File: src/rtl/dbg_capture_pkg.sv
// Shared types and constants for the debug-word capture UART.
package dbg_capture_pkg;

  typedef enum logic [1:0] {
    TX_IDLE  = 2'd0,
    TX_START = 2'd1,
    TX_DATA  = 2'd2,
    TX_STOP  = 2'd3
  } tx_state_e;

  localparam int unsigned FRAME_BITS     = 10;
  localparam int unsigned BYTES_PER_WORD = 2;
  localparam int unsigned DATA_BITS      = FRAME_BITS - 2;
  localparam int unsigned DBG_W          = 16;
  localparam int unsigned TIMER_W        = 16;
  localparam int unsigned BIT_W          = 3;
  localparam int unsigned BYTE_W         = 1;

endpackage

File: src/rtl/dbg_fifo.sv
// Show-ahead synchronous FIFO; full is judged on the pre-edge level, so a
// push into a full FIFO is dropped even when a pop happens on the same edge.
module dbg_fifo #(
  parameter int unsigned WIDTH      = 16,
  parameter int unsigned DEPTH_LOG2 = 4
) (
  input  logic                  clk,
  input  logic                  rst,
  input  logic                  push_i,
  input  logic                  pop_i,
  input  logic [WIDTH-1:0]      wdata_i,
  output logic [WIDTH-1:0]      rdata_c,
  output logic                  full_c,
  output logic                  empty_c,
  output logic [DEPTH_LOG2:0]   level_o
);

  localparam int unsigned DEPTH = 1 << DEPTH_LOG2;
  localparam int unsigned PTR_W = DEPTH_LOG2;
  localparam int unsigned LVL_W = DEPTH_LOG2 + 1;

  logic [WIDTH-1:0] mem_q [DEPTH];
  logic [PTR_W-1:0] wr_ptr_q;
  logic [PTR_W-1:0] rd_ptr_q;
  logic [LVL_W-1:0] level_q;
  logic             push_ok_c;
  logic             pop_ok_c;

  always_comb begin
    full_c    = (level_q == LVL_W'(DEPTH));
    empty_c   = (level_q == '0);
    push_ok_c = push_i && !full_c;
    pop_ok_c  = pop_i && !empty_c;
    rdata_c   = mem_q[rd_ptr_q];
    level_o   = level_q;
  end

  always_ff @(posedge clk) begin
    if (rst) begin
      wr_ptr_q <= '0;
      rd_ptr_q <= '0;
      level_q  <= '0;
    end else begin
      if (push_ok_c) wr_ptr_q <= wr_ptr_q + PTR_W'(1);
      if (pop_ok_c)  rd_ptr_q <= rd_ptr_q + PTR_W'(1);
      case ({push_ok_c, pop_ok_c})
        2'b10:   level_q <= level_q + LVL_W'(1);
        2'b01:   level_q <= level_q - LVL_W'(1);
        default: level_q <= level_q;
      endcase
    end
  end

  // Storage carries no reset; pointers alone define validity.
  always_ff @(posedge clk) begin
    if (!rst && push_ok_c) mem_q[wr_ptr_q] <= wdata_i;
  end

endmodule

File: src/rtl/dbg_capture.sv
// Captures every change of the CPU debug word into a FIFO and streams each
// word out over an 8N1 UART as two bytes, high byte first.
module dbg_capture
  import dbg_capture_pkg::*;
#(
  parameter int unsigned CLK_DIV    = 868,
  parameter int unsigned DEPTH_LOG2 = 4
) (
  input  logic                  clk,
  input  logic                  rst,
  input  logic [DBG_W-1:0]      dbg_in,
  output logic                  tx,
  output logic [DEPTH_LOG2:0]   level,
  output logic                  overflow,
  output logic                  busy
);

  localparam logic [TIMER_W-1:0] RELOAD    = TIMER_W'(CLK_DIV - 1);
  localparam logic [BIT_W-1:0]   LAST_BIT  = BIT_W'(DATA_BITS - 1);
  localparam logic [BYTE_W-1:0]  LAST_BYTE = BYTE_W'(BYTES_PER_WORD - 1);

  logic [DBG_W-1:0]   dbg_q;
  logic               ovf_q;
  logic               change_c;
  logic               pop_c;
  logic               fifo_full_c;
  logic               fifo_empty_c;
  logic [DBG_W-1:0]   fifo_rdata_c;

  tx_state_e          state_q, state_d;
  logic [TIMER_W-1:0] timer_q, timer_d;
  logic [BIT_W-1:0]   bit_q, bit_d;
  logic [BYTE_W-1:0]  byte_q, byte_d;
  logic [DBG_W-1:0]   word_q, word_d;
  logic               tx_q, tx_d;
  logic               busy_q, busy_d;

  assign change_c = (dbg_in != dbg_q);

  // Overflow is sticky: only reset clears it.
  always_ff @(posedge clk) begin
    if (rst) begin
      dbg_q <= '0;
      ovf_q <= 1'b0;
    end else begin
      dbg_q <= dbg_in;
      if (change_c && fifo_full_c) ovf_q <= 1'b1;
    end
  end

  dbg_fifo #(
    .WIDTH      (DBG_W),
    .DEPTH_LOG2 (DEPTH_LOG2)
  ) u_fifo (
    .clk     (clk),
    .rst     (rst),
    .push_i  (change_c),
    .pop_i   (pop_c),
    .wdata_i (dbg_in),
    .rdata_c (fifo_rdata_c),
    .full_c  (fifo_full_c),
    .empty_c (fifo_empty_c),
    .level_o (level)
  );

  always_ff @(posedge clk) begin
    if (rst) begin
      state_q <= TX_IDLE;
      timer_q <= '0;
      bit_q   <= '0;
      byte_q  <= '0;
      word_q  <= '0;
      tx_q    <= 1'b1;
      busy_q  <= 1'b0;
    end else begin
      state_q <= state_d;
      timer_q <= timer_d;
      bit_q   <= bit_d;
      byte_q  <= byte_d;
      word_q  <= word_d;
      tx_q    <= tx_d;
      busy_q  <= busy_d;
    end
  end

  always_comb begin
    state_d = state_q;
    timer_d = timer_q;
    bit_d   = bit_q;
    byte_d  = byte_q;
    word_d  = word_q;
    pop_c   = 1'b0;
    case (state_q)
      TX_IDLE: begin
        if (!fifo_empty_c) begin
          pop_c   = 1'b1;
          word_d  = fifo_rdata_c;
          byte_d  = '0;
          timer_d = RELOAD;
          state_d = TX_START;
        end
      end
      TX_START: begin
        if (timer_q == '0) begin
          bit_d   = '0;
          timer_d = RELOAD;
          state_d = TX_DATA;
        end else begin
          timer_d = timer_q - TIMER_W'(1);
        end
      end
      TX_DATA: begin
        if (timer_q == '0) begin
          timer_d = RELOAD;
          if (bit_q == LAST_BIT) state_d = TX_STOP;
          else                   bit_d   = bit_q + BIT_W'(1);
        end else begin
          timer_d = timer_q - TIMER_W'(1);
        end
      end
      TX_STOP: begin
        // Next byte of the same word follows with no gap; a queued word
        // is started on the very edge the last stop bit ends.
        if (timer_q == '0) begin
          if (byte_q != LAST_BYTE) begin
            byte_d  = byte_q + BYTE_W'(1);
            timer_d = RELOAD;
            state_d = TX_START;
          end else if (!fifo_empty_c) begin
            pop_c   = 1'b1;
            word_d  = fifo_rdata_c;
            byte_d  = '0;
            timer_d = RELOAD;
            state_d = TX_START;
          end else begin
            state_d = TX_IDLE;
          end
        end else begin
          timer_d = timer_q - TIMER_W'(1);
        end
      end
      default: state_d = TX_IDLE;
    endcase
  end

  // Byte 0 is the high byte, so its bits live at word index {1, bit}.
  always_comb begin
    tx_d   = 1'b1;
    busy_d = (state_d != TX_IDLE);
    case (state_d)
      TX_START: tx_d = 1'b0;
      TX_DATA:  tx_d = word_d[{~byte_d, bit_d}];
      default:  tx_d = 1'b1;
    endcase
  end

  assign tx       = tx_q;
  assign busy     = busy_q;
  assign overflow = ovf_q;

endmodule

File: config.mk
export PLATFORM = ihp-sg13g2
export DESIGN_NAME = dbg_capture
export DESIGN_NICKNAME = d
export VERILOG_FILES = /design/src/rtl/dbg_capture_pkg.sv /design/src/rtl/dbg_fifo.sv /design/src/rtl/dbg_capture.sv
export SDC_FILE = /design/constraint.sdc
export NUM_CORES = 1
export LEC_CHECK = 0
export ABC_CLOCK_PERIOD_IN_PS = 2300
export BUFFER_PORTS_ARGS = -buffer_cell sg13g2_buf_2
export CORE_UTILIZATION = 30
export CTS_CLUSTER_DIAMETER = 200
export DETAILED_ROUTE_END_ITERATION = 8
export PLACE_DENSITY = 0.48
export SLEW_MARGIN = 20
export SYNTH_ARGS = -nofsm -noshare
export SYNTH_HDL_FRONTEND = slang
export SYNTH_SLANG_ARGS = --single-unit
export TNS_END_PERCENT = 30
File: constraint.sdc
create_clock -name clk -period 2.3 [get_ports clk]
set_clock_uncertainty 0.2 [all_clocks]
set_input_delay 0.345 -clock clk [delete_from_list [all_inputs] [get_ports clk]]
set_output_delay 0.345 -clock clk [all_outputs]
set_load 0.05 [all_outputs]
# ---- Yosys cells after proc, flatten, opt, wreduce, memory -nomap -nowiden
# Memories as Yosys holds them, arrays and structs flattened. A register that Yosys moved wholly into a read port is not among the register bits.
# Index checks and enable logic that the tools add are counted.
dict set report word_totals {
  elab_cells 83
  out_inout_bits 8
  mem_bits_rw 256
  n_memories 1
  reg_bits 70
  in_bits 18
}
dict set report op_classes {
  eq_ne 10
  muxes 38
  n_bitwise 1
  order_cmp 1
  add_sub_neg 7
  n_reduce_logical 13
}
# memory depth word_bits rd rd_ports_with_merged_regs wr line
set mem_list {}
lappend mem_list {u_fifo.mem_q 16 16 1 1 1 dbg_fifo.sv:22} ;# logic [WIDTH-1:0] mem_q [DEPTH];
# cell n
set ops {}
lappend ops {{two-way mux 16 bit} 7}
lappend ops {{one-hot mux 16 bit (3 select lines)} 1}
lappend ops {{one-hot mux 16 bit (2 select lines)} 1}
lappend ops {{logical NOT 16 bit} 1}
lappend ops {{inequality test 16 bit} 1}
lappend ops {{subtractor 16 x 1 -> 16 bit (second input constant)} 1}
lappend ops {{two-way mux 1 bit} 12}
lappend ops {{two-way mux 2 bit} 5}
lappend ops {{one-hot mux 5 bit (2 select lines)} 1}
lappend ops {{two-way mux 3 bit} 3}
lappend ops {{adder 4 x 1 -> 4 bit (second input constant)} 2}
lappend ops {{equality test 2 bit (second input constant)} 4}
lappend ops {{two-way mux 4 bit} 2}
lappend ops {{one-hot mux 2 bit (4 select lines)} 1}
lappend ops {{equality test 2 x 1 -> 1 bit (second input constant)} 3}
lappend ops {{one-hot mux 1 bit (2 select lines)} 3}
lappend ops {{one-hot mux 3 bit (2 select lines)} 1}
lappend ops {{adder 5 x 1 -> 5 bit (second input constant)} 1}
lappend ops {{equality test 5 bit (second input constant)} 1}
lappend ops {{logical NOT 5 bit} 1}
lappend ops {{< comparator 4 x 5 -> 1 bit (second input constant)} 1}
lappend ops {{subtractor 5 x 1 -> 5 bit (second input constant)} 1}
lappend ops {{binary-select mux 1 bit (select 4 bit)} 1}
lappend ops {{logical AND 1 bit} 4}
lappend ops {{8 further kinds} 11}

# ---- Logic depth before layout (Yosys ltp)
# Gate-level depths: netlist of run 1.
dict set report logic_depth {
  ltp_word 9
  depth_mapped 12
  mapped_depth_nobuf 8
}

# ---- Cells and area by module
# A second synthesis of run 1 with hierarchy kept.
dict set report hier_totals {
  cells_unflattened 1222
  hier_area_um2 29268.3
}
# module cells_per_inst instances area_per_inst_um2
set modules_own_cells {}
lappend modules_own_cells {dbg_fifo 850 1 23386.3}
lappend modules_own_cells {dbg_capture 372 1 5881.9}

# ---- Worst setup path after synthesis of run 1
# No wires, ideal clock.
dict set report synth_timing {
  kind {in2reg}
  startpoint {input port dbg_in[10]}
  endpoint {memory u_fifo.mem_q[9][10]}
  slack_ns 0.345
  arrival_time_ns 1.633
  required_ns 1.978
  stages 12
  cell_sequence {buf_2 -> xor2_1 -> nor4_1 -> nand4_1 -> and2_1 -> buf_4 -> and2_1 -> buf_1 -> nand3_1 -> buf_2 -> buf_4 -> mux2_1}
}
dict set report synth_between {
  elab_chain_cells 5
}
# item line
set synth_rtl {}
lappend synth_rtl {{from (decl)} dbg_capture.sv:11} ;# input logic [DBG_W-1:0] dbg_in,
lappend synth_rtl {{inequality test 16 bit} dbg_capture.sv:38} ;# assign change_c = (dbg_in != dbg_q);
lappend synth_rtl {{logical AND 1 bit} dbg_fifo.sv:32} ;# push_ok_c = push_i && !full_c;
lappend synth_rtl {{logical AND 1 bit} dbg_fifo.sv:56} ;# if (!rst && push_ok_c) mem_q[wr_ptr_q] <= wdata_i;
lappend synth_rtl {{two-way mux 1 bit} dbg_fifo.sv:56}
lappend synth_rtl {{two-way mux 1 bit (implied by the code)} dbg_fifo.sv:56}
lappend synth_rtl {{to (decl)} dbg_fifo.sv:22}
# Parallel ways exist; a longest one is shown, timed or not.

# ---- Worst setup path in the final report of run 1
dict set report layout_timing {
  startpoint {register timer_q[1]}
  endpoint {register tx_q, in the netlist tx}
}
dict set report layout_between {
  elab_chain_cells 7
  word_cells_on_any_way 18
  cone_classes {eq/ne (2); mux (14); bitwise (1); reduce/logical (1)}
}
# item line
set layout_rtl {}
lappend layout_rtl {{from (decl)} dbg_capture.sv:31} ;# logic [TIMER_W-1:0] timer_q, timer_d;
lappend layout_rtl {{from (signal assigned)} dbg_capture.sv:77} ;# timer_q <= timer_d;
lappend layout_rtl {{logical NOT 16 bit *} {dbg_capture.sv:104, dbg_capture.sv:113, dbg_capture.sv:124}}
lappend layout_rtl {{two-way mux 1 bit} dbg_capture.sv:124} ;# if (timer_q == '0) begin
lappend layout_rtl {{one-hot mux 1 bit (2 select lines)} dbg_capture.sv:93} ;# case (state_q)
lappend layout_rtl {{NOT 1 bit} dbg_capture.sv:152} ;# TX_DATA: tx_d = word_d[{~byte_d, bit_d}];
lappend layout_rtl {{binary-select mux 1 bit (select 4 bit)} dbg_capture.sv:152}
lappend layout_rtl {{two-way mux 1 bit (implied by the code)} dbg_capture.sv:152}
lappend layout_rtl {{one-hot mux 1 bit (2 select lines) *} dbg_capture.sv:150} ;# case (state_d)
lappend layout_rtl {{to (signal assigned)} dbg_capture.sv:81} ;# tx_q <= tx_d;
lappend layout_rtl {{to (decl)} dbg_capture.sv:35} ;# logic tx_q, tx_d;
# Mark *: on every way between the ends. The rest lies on a longest branch, timed or not. The select of a mux whose other input is x is not followed.
# A chain may end at the register's enable or synchronous reset.

==> metrics.txt, run 1 <==
outcome=finished, final reports clean; first-pass GRT wire length=81500 um; CTS root buffer=buf_16; Critical Path AT=2.06 ns; vias in the first global route=10311; DR WL/cell=34.8 um; Unique masters post-synth=35; Fin. Hold Viols=0; CP Launch Type=flip-flop; fin crit period=2.12 ns; Synth warnings=1; Worst Tran Pin Value=0.428 ns; Crit-path slowest cell=or4_1; Final nets=1604; I/O pin count=26; total iterations of the first detailed-routing run=4; number of setup violations in the final report=0; Final Max Tran Viols=0; type of the most critical hold path=input port to flip-flop; CTS sink cnt=330; grt total ovfl=0; Initial Util=30.5%; Max Buffers Root-to-Sink=3; dominant synthesized flop cell=dfrbpq_1; RSZ-0062 raised after global routing=true; CTS tree=done; achievable clock frequency=0.471 GHz; slew margin rel.=83.0%; Final Cell Area=34600 um^2; max-fanout violation count=0; cell area after synthesis=28300 um^2; max-cap violations=0; WP data required=2.24 ns; synth-to-layout area growth=22.1%; Seq/Total Area, Yosys=57.1%; Area contributors post-synth=dfrbpq_1, mux2_1, mux4_1, buf_2, nor2b_1; critical path type=flip-flop to flip-flop; critical-path cell list=or4_1, nor3_2, a21oi_2, or2_1, buf_4, buf_2, mux2_1, mux2_1, a221oi_1, a221oi_1; Antenna Nets Post-Route=0; Syn Area/Cell=25.3 um^2; TritonCTS Buffers=51; Pleak=3870 nW; Cells after Synth=1118; top-count cell post-synth=dfrbpq_1; CP endpoint kind=flip-flop; share of layout cells above drive strength 1=11.4%; detailed-route via count=9209; TAP cells=0; WL final=55400 um; biggest area consumer among synthesized cells=dfrbpq_1; Worst Path Max Fanout=8; Clk Latency, worst-skew pair=0.28 ns; antenna diode count=0; die footprint=117000 um^2; flops & latches, synth=330; FP Rows=80; pre-CTS setup slack=-0.241 ns; Placer Congestion=0.454; largest net degree at the start of global routing=9; Via density=5.79; GR Util All Layers=6.22%; period utilization=92.3%; drt drc=0; die width=342 um; # port buffers=25; Worst VDD drop=6.43 mV; DRT iter0 DRCs=305; final worst setup slack=0.176 ns; H-tree Lvls=3; Yosys top cell area share=57.1%; clk slew on worst S/H paths=0.02 ns; largest stage delay on the critical path=0.30 ns; hpwl dp=41200 um; initial antenna violation count=0; top cells by count, synth=dfrbpq_1, mux2_1, mux4_1; P per Cell Area=521 nW/um^2; placed cell area=31900 um^2; Core Footprint=92800 um^2; chip height=342 um
-- metrics by stage --
step | hold WS [ns] | utilization [%] | TNS (ns) | std cells | power [mW]
after CTS | 0.0140 | 37.2 | 0 | 1588 | 18.2
after detailed placement | 0.0763 | 34.4 | -40.59 | 1530 | 12.7
final | 0.0532 | 37.3 | 0 | 1591 | 18.0
after global routing | 0.0186 | 37.3 | -0.00372 | 1591 | 18.7
after global placement | 0.0744 | 34.4 | -39.18 | 1530 | 12.6
after floorplan | 0.0582 | - | 0 | 1447 | 11.9
-- cell usage in the layout, fill, tap and decap left out, types with 14 or more instances in the layout --
cell and instances:
dfrbpq_1 330, tiehi 330, mux2_1 273, buf_1 93, mux4_1 78, buf_16 61
buf_2 52, nor2_1 46, nor2b_1 40, buf_8 32, o21ai_1 31, nand2_1 28
xor2_1 24, buf_4 24, nand3_1 17, a21oi_1 15, a22oi_1 14
-- flip-flops by register name (all words and copies together), names as in the netlist, 2 cells and up, named ones only --
name	flops
word_q	16
u_fifo.rd_ptr_q	4
timer_q	16
u_fifo.mem_q	256
state_q	2
u_fifo.wr_ptr_q	4
bit_q	3
u_fifo.level_o	5
dbg_q	16
-- per-layer routing --
layer	wire length (um)	vias up	global-route usage [%]
Metal1	-	4984	-
Metal3	27100	52	11.0
Metal2	28100	4173	14.1
Metal4	232	0	0
Metal5	0	-	0
-- worst max-delay path, delay by kind of cell, from the launching register on --
kind / cells / cell delay (ns)
DFF: 1 / 0.20
and+or+nand+nor: 3 / 0.63
AOI/OAI and AO/OA: 3 / 0.43
muxes: 2 / 0.28
buffers and inverters: 2 / 0.24
-- power breakdown --
| part | internal [mW] | switching, mW |
|---|---|---|
| registers | 9.10 | 0.359 |
| logic | 1.60 | 1.50 |
| clock network | 3.66 | 1.81 |
-- logic make-up after synthesis --
| logic type | Yosys count | share of synthesized area (%) |
|---|---|---|
| DFF | 330 | 57.1 |
| other | 1 | 0.0256 |
| and+or+nand+nor | 204 | 6.44 |
| buffers and inverters | 130 | 4.34 |
| xor gates and xnor gates | 31 | 1.59 |
| muxes | 351 | 28.0 |
| AOI/OAI and AO/OA | 71 | 2.56 |
-- layout make-up --
| cell class | count | area (um^2) |
|---|---|---|
| clock buffer | 58 | 2630 |
| multi-input combinational | 657 | 11000 |
| timing repair buffer | 204 | 2390 |
| sequential | 330 | 16200 |
| fill | 5633 | 58200 |
| inverter | 12 | 65.3 |
| tie | 330 | 2400 |
-- path summary, 6_finish.rpt --
| path | slack [ns] | cells after the start | from | end |
|---|---|---|---|---|
| hold / removal | 0.05 | 2 | dbg_in[15] | dbg_q[15]$_SDFF_PP0_ |
| setup reg to reg | 0.18 | 10 | timer_q[1]$_SDFF_PP0_ | tx$_SDFF_PP1_ |
| hold reg to reg | 0.08 | 2 | timer_q[15]$_SDFF_PP0_ | timer_q[15]$_SDFF_PP0_ |
| setup / recovery | 0.18 | 10 | timer_q[1]$_SDFF_PP0_ | tx$_SDFF_PP1_ |
-- what timing repair did --
| item | 4_1_cts | 5_1_grt |
|---|---|---|
| setup buffers | 0 | 3 |
| hold endpoints to repair | 0 | 0 |
| resized for setup | 0 | 6 |
| hold buffers | 0 | 0 |
| setup endpoints to repair | 0 | 229 |
No activity file was read; power rests on OpenSTA's default activity.
==> run 2: changes to the inputs <==
--- a/config.mk
+++ b/config.mk
@@ -10,7 +10,6 @@
 export CORE_UTILIZATION = 30
 export CTS_CLUSTER_DIAMETER = 200
 export DETAILED_ROUTE_END_ITERATION = 8
-export PLACE_DENSITY = 0.48
 export SLEW_MARGIN = 20
 export SYNTH_ARGS = -nofsm -noshare
 export SYNTH_HDL_FRONTEND = slang
==> run 2 against run 1 <==
Register-to-register slack got worse by 0.06 ns. Sequential share of layout area rose by 0.78 points. Setup slack got worse by 0.058 ns. Critical path type is now input port to flip-flop. First-iteration DRC count rose by 18%. Critical path depth rose by 2.
==> metrics.txt, run 2 (synthesized netlist as in run 1, its figures left out) <==
P per Cell Area=528 nW/um^2 (+1.2%); DR WL/cell=33.4 um (-4.1%); Final Max Tran Viols=0 (unchanged); RSZ-0062 raised after global routing=true; Antenna Nets Post-Route=0 (unchanged); pre-CTS setup slack=-0.207 ns (+0.0336 ns); Critical Path AT=2.14 ns (+0.08 ns); drt drc=0 (unchanged); I/O pin count=26 (unchanged); chip height=342 um (unchanged); CTS root buffer=buf_16; critical path type=input port to flip-flop; initial antenna violation count=0 (unchanged); largest net degree at the start of global routing=9 (unchanged); hpwl dp=39300 um (-4.7%); Initial Util=30.5% (unchanged); achievable clock frequency=0.458 GHz (-2.7%); Largest register FFs=256 (unchanged); CP Launch Type=input port; Worst Path Max Fanout=6 (-2); sum of negative setup slack=0 ns (unchanged); number of setup violations in the final report=0 (unchanged); max-fanout violation count=0 (unchanged); type of the most critical hold path=input port to flip-flop; TritonCTS Buffers=51 (unchanged); max-cap violations=0 (unchanged); fin crit period=2.18 ns (+0.0585 ns); TAP cells=0 (unchanged); synth-to-layout area growth=20.1%; Placer Congestion=0.448 (-1.4%); first-pass GRT wire length=78200 um (-4.0%); WL final=52200 um (-5.7%); grt total ovfl=0 (unchanged); Largest Register=u_fifo.mem_q; Fin. Hold Viols=0 (unchanged); outcome=finished, final reports clean; Final nets=1577 (-1.7%); Pleak=3900 nW (+0.95%); slew margin rel.=84.5% (+1.6 points); CTS tree=done; GR Util All Layers=5.86% (-0.36 points); final worst setup slack=0.118 ns (-0.0585 ns); WP data required=2.25 ns (about the same); Via density=5.97 (+3.2%); Core Footprint=92800 um^2 (unchanged); CP endpoint kind=flip-flop; # port buffers=25 (unchanged); clk slew on worst S/H paths=0.03 ns (about the same); die width=342 um (unchanged); share of layout cells above drive strength 1=10.4% (-1.0 points); H-tree Lvls=3 (unchanged); period utilization=94.9% (+2.5 points); Worst Tran Pin Value=0.388 ns (-0.0399 ns); total iterations of the first detailed-routing run=4 (unchanged); FP Rows=80 (unchanged); Max Buffers Root-to-Sink=3 (unchanged); Clk Latency, worst-skew pair=0.28 ns (about the same); most frequent cells in the layout=dfrbpq_1, tiehi, mux2_1; DRT iter0 DRCs=361 (+18%); antenna diode count=0 (unchanged); Worst VDD drop=9.94 mV (+55%); detailed-route via count=9339 (+1.4%); CTS Hold Bufs=0 (unchanged); die footprint=117000 um^2 (unchanged); CTS sink cnt=330 (unchanged); vias in the first global route=10261 (-0.48%)
[run 2: cell count changes in the layout (fill, tap and decap cells not counted), moves of 3 or more]
cell    delta
buf_8     -12
buf_1      -8
buf_2      +6
buf_4     -10
buf_16     -3
[run 2: per-stage QoR]
| stage | instances | cell area [um^2] | power [mW] | utilization (%) | hold slack (ns) |
|---|---|---|---|---|---|
| after CTS | 1560 | 34000 | 18.0 | 36.6 | 0.0426 |
| after floorplan | 1447 | 30700 | 11.9 | - | 0.0582 |
| after global placement | 1502 | 31300 | 12.5 | 33.8 | 0.0709 |
| after global routing | 1564 | 34000 | 18.6 | 36.7 | 0.0399 |
| final | 1564 | 34000 | 18.0 | 36.7 | 0.0749 |
| after detailed placement | 1502 | 31300 | 12.6 | 33.8 | 0.0731 |
[run 2: layout make-up]
class / count / area (um^2)
inverters: 12 / 65.3
repair buffers: 177 / 1820
multi-input cells: 657 / 11000
tie cells: 330 / 2400
fillers: 5564 / 58700
clock buffers: 58 / 2630
flip-flops and latches: 330 / 16200
[run 2: layer usage]
metal | track usage (%) | routed length [um] | up-vias | share of wire, %
Metal5 | 0 | 16 | - | 0.031
Metal4 | 0.0288 | 549 | 6 | 1.1
Metal3 | 10.0 | 24600 | 103 | 47
Metal2 | 13.7 | 27100 | 4311 | 52
Metal1 | - | - | 4919 | -
[run 2: report_power, final]
| group | total, mW | switching (mW) | internal (mW) |
|---|---|---|---|
| combinational | 3.04 | 1.47 | 1.57 |
| clock | 5.43 | 1.77 | 3.66 |
| sequential | 9.48 | 0.385 | 9.10 |
| total | 18.0 | 3.63 | 14.3 |
[run 2: worst paths after layout]
| check | start | end | slack [ns] | cells past startpoint |
|---|---|---|---|---|
| max | dbg_in[2] | u_fifo.mem_q[13][9]$_DFFE_PP_ | 0.12 | 12 |
| min | dbg_in[9] | dbg_q[9]$_SDFF_PP0_ | 0.07 | 2 |
| max reg2reg | timer_q[9]$_SDFF_PP0_ | tx$_SDFF_PP1_ | 0.12 | 9 |
| min reg2reg | timer_q[15]$_SDFF_PP0_ | timer_q[15]$_SDFF_PP0_ | 0.09 | 2 |
[run 2: timing repair]
action	CTS	global route
setup endpoints to repair	1	43
pin swaps	0	4
resized for setup	1	5
setup buffers	0	4
cloned	0	0
[run 2: critical path: stages]
cell and delay, ns:
buf_2 0.10, xor2_1 0.30, nor4_1 0.12, buf_1 0.10, nand4_1 0.04, buf_2 0.08
and2_1 0.12, buf_4 0.13, nand3_1 0.17, nor2_1 0.21, buf_2 0.21, mux2_1 0.19
==> run 3: changes to the inputs <==
--- a/config.mk
+++ b/config.mk
@@ -5,7 +5,7 @@
 export SDC_FILE = /design/constraint.sdc
 export NUM_CORES = 1
 export LEC_CHECK = 0
-export ABC_CLOCK_PERIOD_IN_PS = 2300
+export ABC_CLOCK_PERIOD_IN_PS = 2200
 export BUFFER_PORTS_ARGS = -buffer_cell sg13g2_buf_2
 export CORE_UTILIZATION = 30
 export CTS_CLUSTER_DIAMETER = 200
==> constraint.sdc (replaced) <==
create_clock -name clk -period 2.2 [get_ports clk]
set_clock_uncertainty 0.2 [all_clocks]
set_input_delay 0.33 -clock clk [delete_from_list [all_inputs] [get_ports clk]]
set_output_delay 0.33 -clock clk [all_outputs]
set_load 0.005 [all_outputs]
==> run 3 against run 2 <==
Clock power up 4.8%. Design area is 0.79% higher. First-iteration DRC count is 11% lower. Via count increased by 0.74%. Die area unchanged. Utilization increased by 0.29 points. Worst hold slack worse by 0.022 ns. Global-route usage is essentially flat. Critical path type is now flip-flop to flip-flop. Largest cell class unchanged.
==> metrics.txt, run 3 (synthesized netlist as in run 1, its figures left out) <==
outcome=finished, final reports clean; Hold EP=dbg_q[6]$_SDFF_PP0_; share of layout cells above drive strength 1=10.5% (+0.17 points); path depth of the worst reg2reg path=8 (-1); H-tree Lvls=3 (unchanged); hold path start=dbg_in[6]; Worst Tran Pin Value=0.378 ns (-0.00966 ns); CTS sink cnt=330 (unchanged); synth-to-layout area growth=21.1%; CTS tree=done; CP Launch Type=flip-flop; CP endpoint kind=flip-flop; achievable clock frequency=0.494 GHz; Fin. Hold Viols=0 (unchanged); Initial Util=30.5% (unchanged); Placer Congestion=0.455 (+1.5%); chip height=342 um (unchanged); r2r setup slk=0.18 ns (+0.06 ns); drt drc=0 (unchanged); first-pass GRT wire length=78500 um (+0.28%); total iterations of the first detailed-routing run=6 (+2); largest stage delay on the critical path=0.28 ns (-0.02 ns); WP data required=2.11 ns (-0.14 ns); P per Cell Area=549 nW/um^2 (+4.1%); Pleak=3890 nW (-0.23%); fin util=37.0% (+0.29 points); Max Buffers Root-to-Sink=3 (unchanged); Antenna Nets Post-Route=0 (unchanged); # port buffers=25 (unchanged); CTS root buffer=buf_16; Largest register FFs=256 (unchanged); detailed-route via count=9408 (+0.74%); final worst setup slack=0.175 ns (+0.0573 ns); clk slew on worst S/H paths=0.02 ns (about the same); Largest Register=u_fifo.mem_q; DRT iter0 DRCs=322 (-11%); type of the most critical hold path=input port to flip-flop; Post-Layout Cell Count=1577 (+0.83%); WL final=52400 um (+0.30%); TAP cells=0 (unchanged); GR Util All Layers=5.85% (about the same); Clk Latency, worst-skew pair=0.28 ns (about the same); period utilization=92.0%; max-cap violations=0 (unchanged); pre-CTS setup slack=-0.100 ns (+0.107 ns); Worst VDD drop=6.57 mV (-34%); Total Power=18.8 mW (+4.9%); I/O pin count=26 (unchanged); most frequent cells in the layout=dfrbpq_1, tiehi, mux2_1; slew margin rel.=84.9% (+0.39 points); number of setup violations in the final report=0 (unchanged); Crit Reg-Reg Startpoint=timer_q[3]$_SDFF_PP0_; initial antenna violation count=0 (unchanged); Final Max Tran Viols=0 (unchanged); die footprint=117000 um^2 (unchanged); Worst Path Max Fanout=8 (+2); Critical Path AT=1.94 ns (-0.20 ns); fin crit period=2.02 ns; hpwl dp=39100 um (-0.47%); Final nets=1590 (+0.82%); hold depth=2 (unchanged); antenna diode count=0 (unchanged); TritonCTS Buffers=51 (unchanged); worst-case hold slack=0.0530 ns (-0.0219 ns); critical-path cell list=or4_1, or2_1, nor4_1, or3_1, and3_1, nand2_1, and4_1, a221oi_1; Placed Instances=1513 (+0.73%); die width=342 um (unchanged); max-fanout violation count=0 (unchanged); Crit-path slowest cell=or4_1; DR WL/cell=33.2 um (-0.52%); FP Rows=80 (unchanged); grt total ovfl=0 (unchanged); Reg2Reg Capture Point=tx$_SDFF_PP1_; Core Footprint=92800 um^2 (unchanged); vias in the first global route=10314 (+0.52%); largest net degree at the start of global routing=9 (unchanged); Via density=5.97 (about the same); critical path type=flip-flop to flip-flop
[run 3: report_power, final]
group	switching, mW	internal [mW]
combinational	1.52	1.72
sequential	0.393	9.51
clock	1.86	3.83
[run 3: per-stage QoR]
step / instance area (um^2) / setup TNS (ns)
global placement: 31600 / -24.99
floorplan: 30700 / 0
finish: 34300 / 0
global route: 34300 / -0.0599
CTS: 34200 / 0
detailed placement: 31600 / -4.38
[run 3: critical path, delay by kind of cell (launching register included)]
| family | cells | cell delay, ns |
|---|---|---|
| flip-flops | 1 | 0.19 |
| AO/OA/AOI/OAI | 1 | 0.18 |
| AND/OR/NAND/NOR | 7 | 1.30 |
[run 3: timing repair]
item,in CTS,in global routing
gates resized for setup,0,7
hold buffers,0,0
endpoints found under the setup margin,0,4
hold endpoints to repair,0,0
setup buffers,0,6
[run 3: how the worst max path moves through the flow]
stage	from	endpoint	slack, ns	cells past startpoint
after detailed placement	dbg_in[6]	u_fifo.mem_q[15][10]$_DFFE_PP_	-0.10	12
after global placement	dbg_in[12]	u_fifo.mem_q[15][11]$_DFFE_PP_	-0.21	11
after CTS	timer_q[12]$_SDFF_PP0_	tx$_SDFF_PP1_	0.06	10
after floorplan	dbg_in[10]	u_fifo.mem_q[9][10]$_DFFE_PP_	0.26	12
final	timer_q[3]$_SDFF_PP0_	tx$_SDFF_PP1_	0.18	8
after global routing	timer_q[12]$_SDFF_PP0_	tx$_SDFF_PP1_	-0.06	10
[run 3: area by class of cell]
cell class                 count  area [um^2]
multi-input combinational    657        11000
inverter                      12         65.3
clock buffer                  58         2630
timing repair buffer         190         2090
tie                          330         2400
fill                        5526        58400
sequential                   330        16200
[run 3: metal layers]
metal	GRT usage (%)	up-vias	routed length (um)
Metal3	10.4	113	25300
Metal4	0	2	534
Metal1	-	4945	-
Metal2	13.2	4348	26600
Metal5	0	-	1
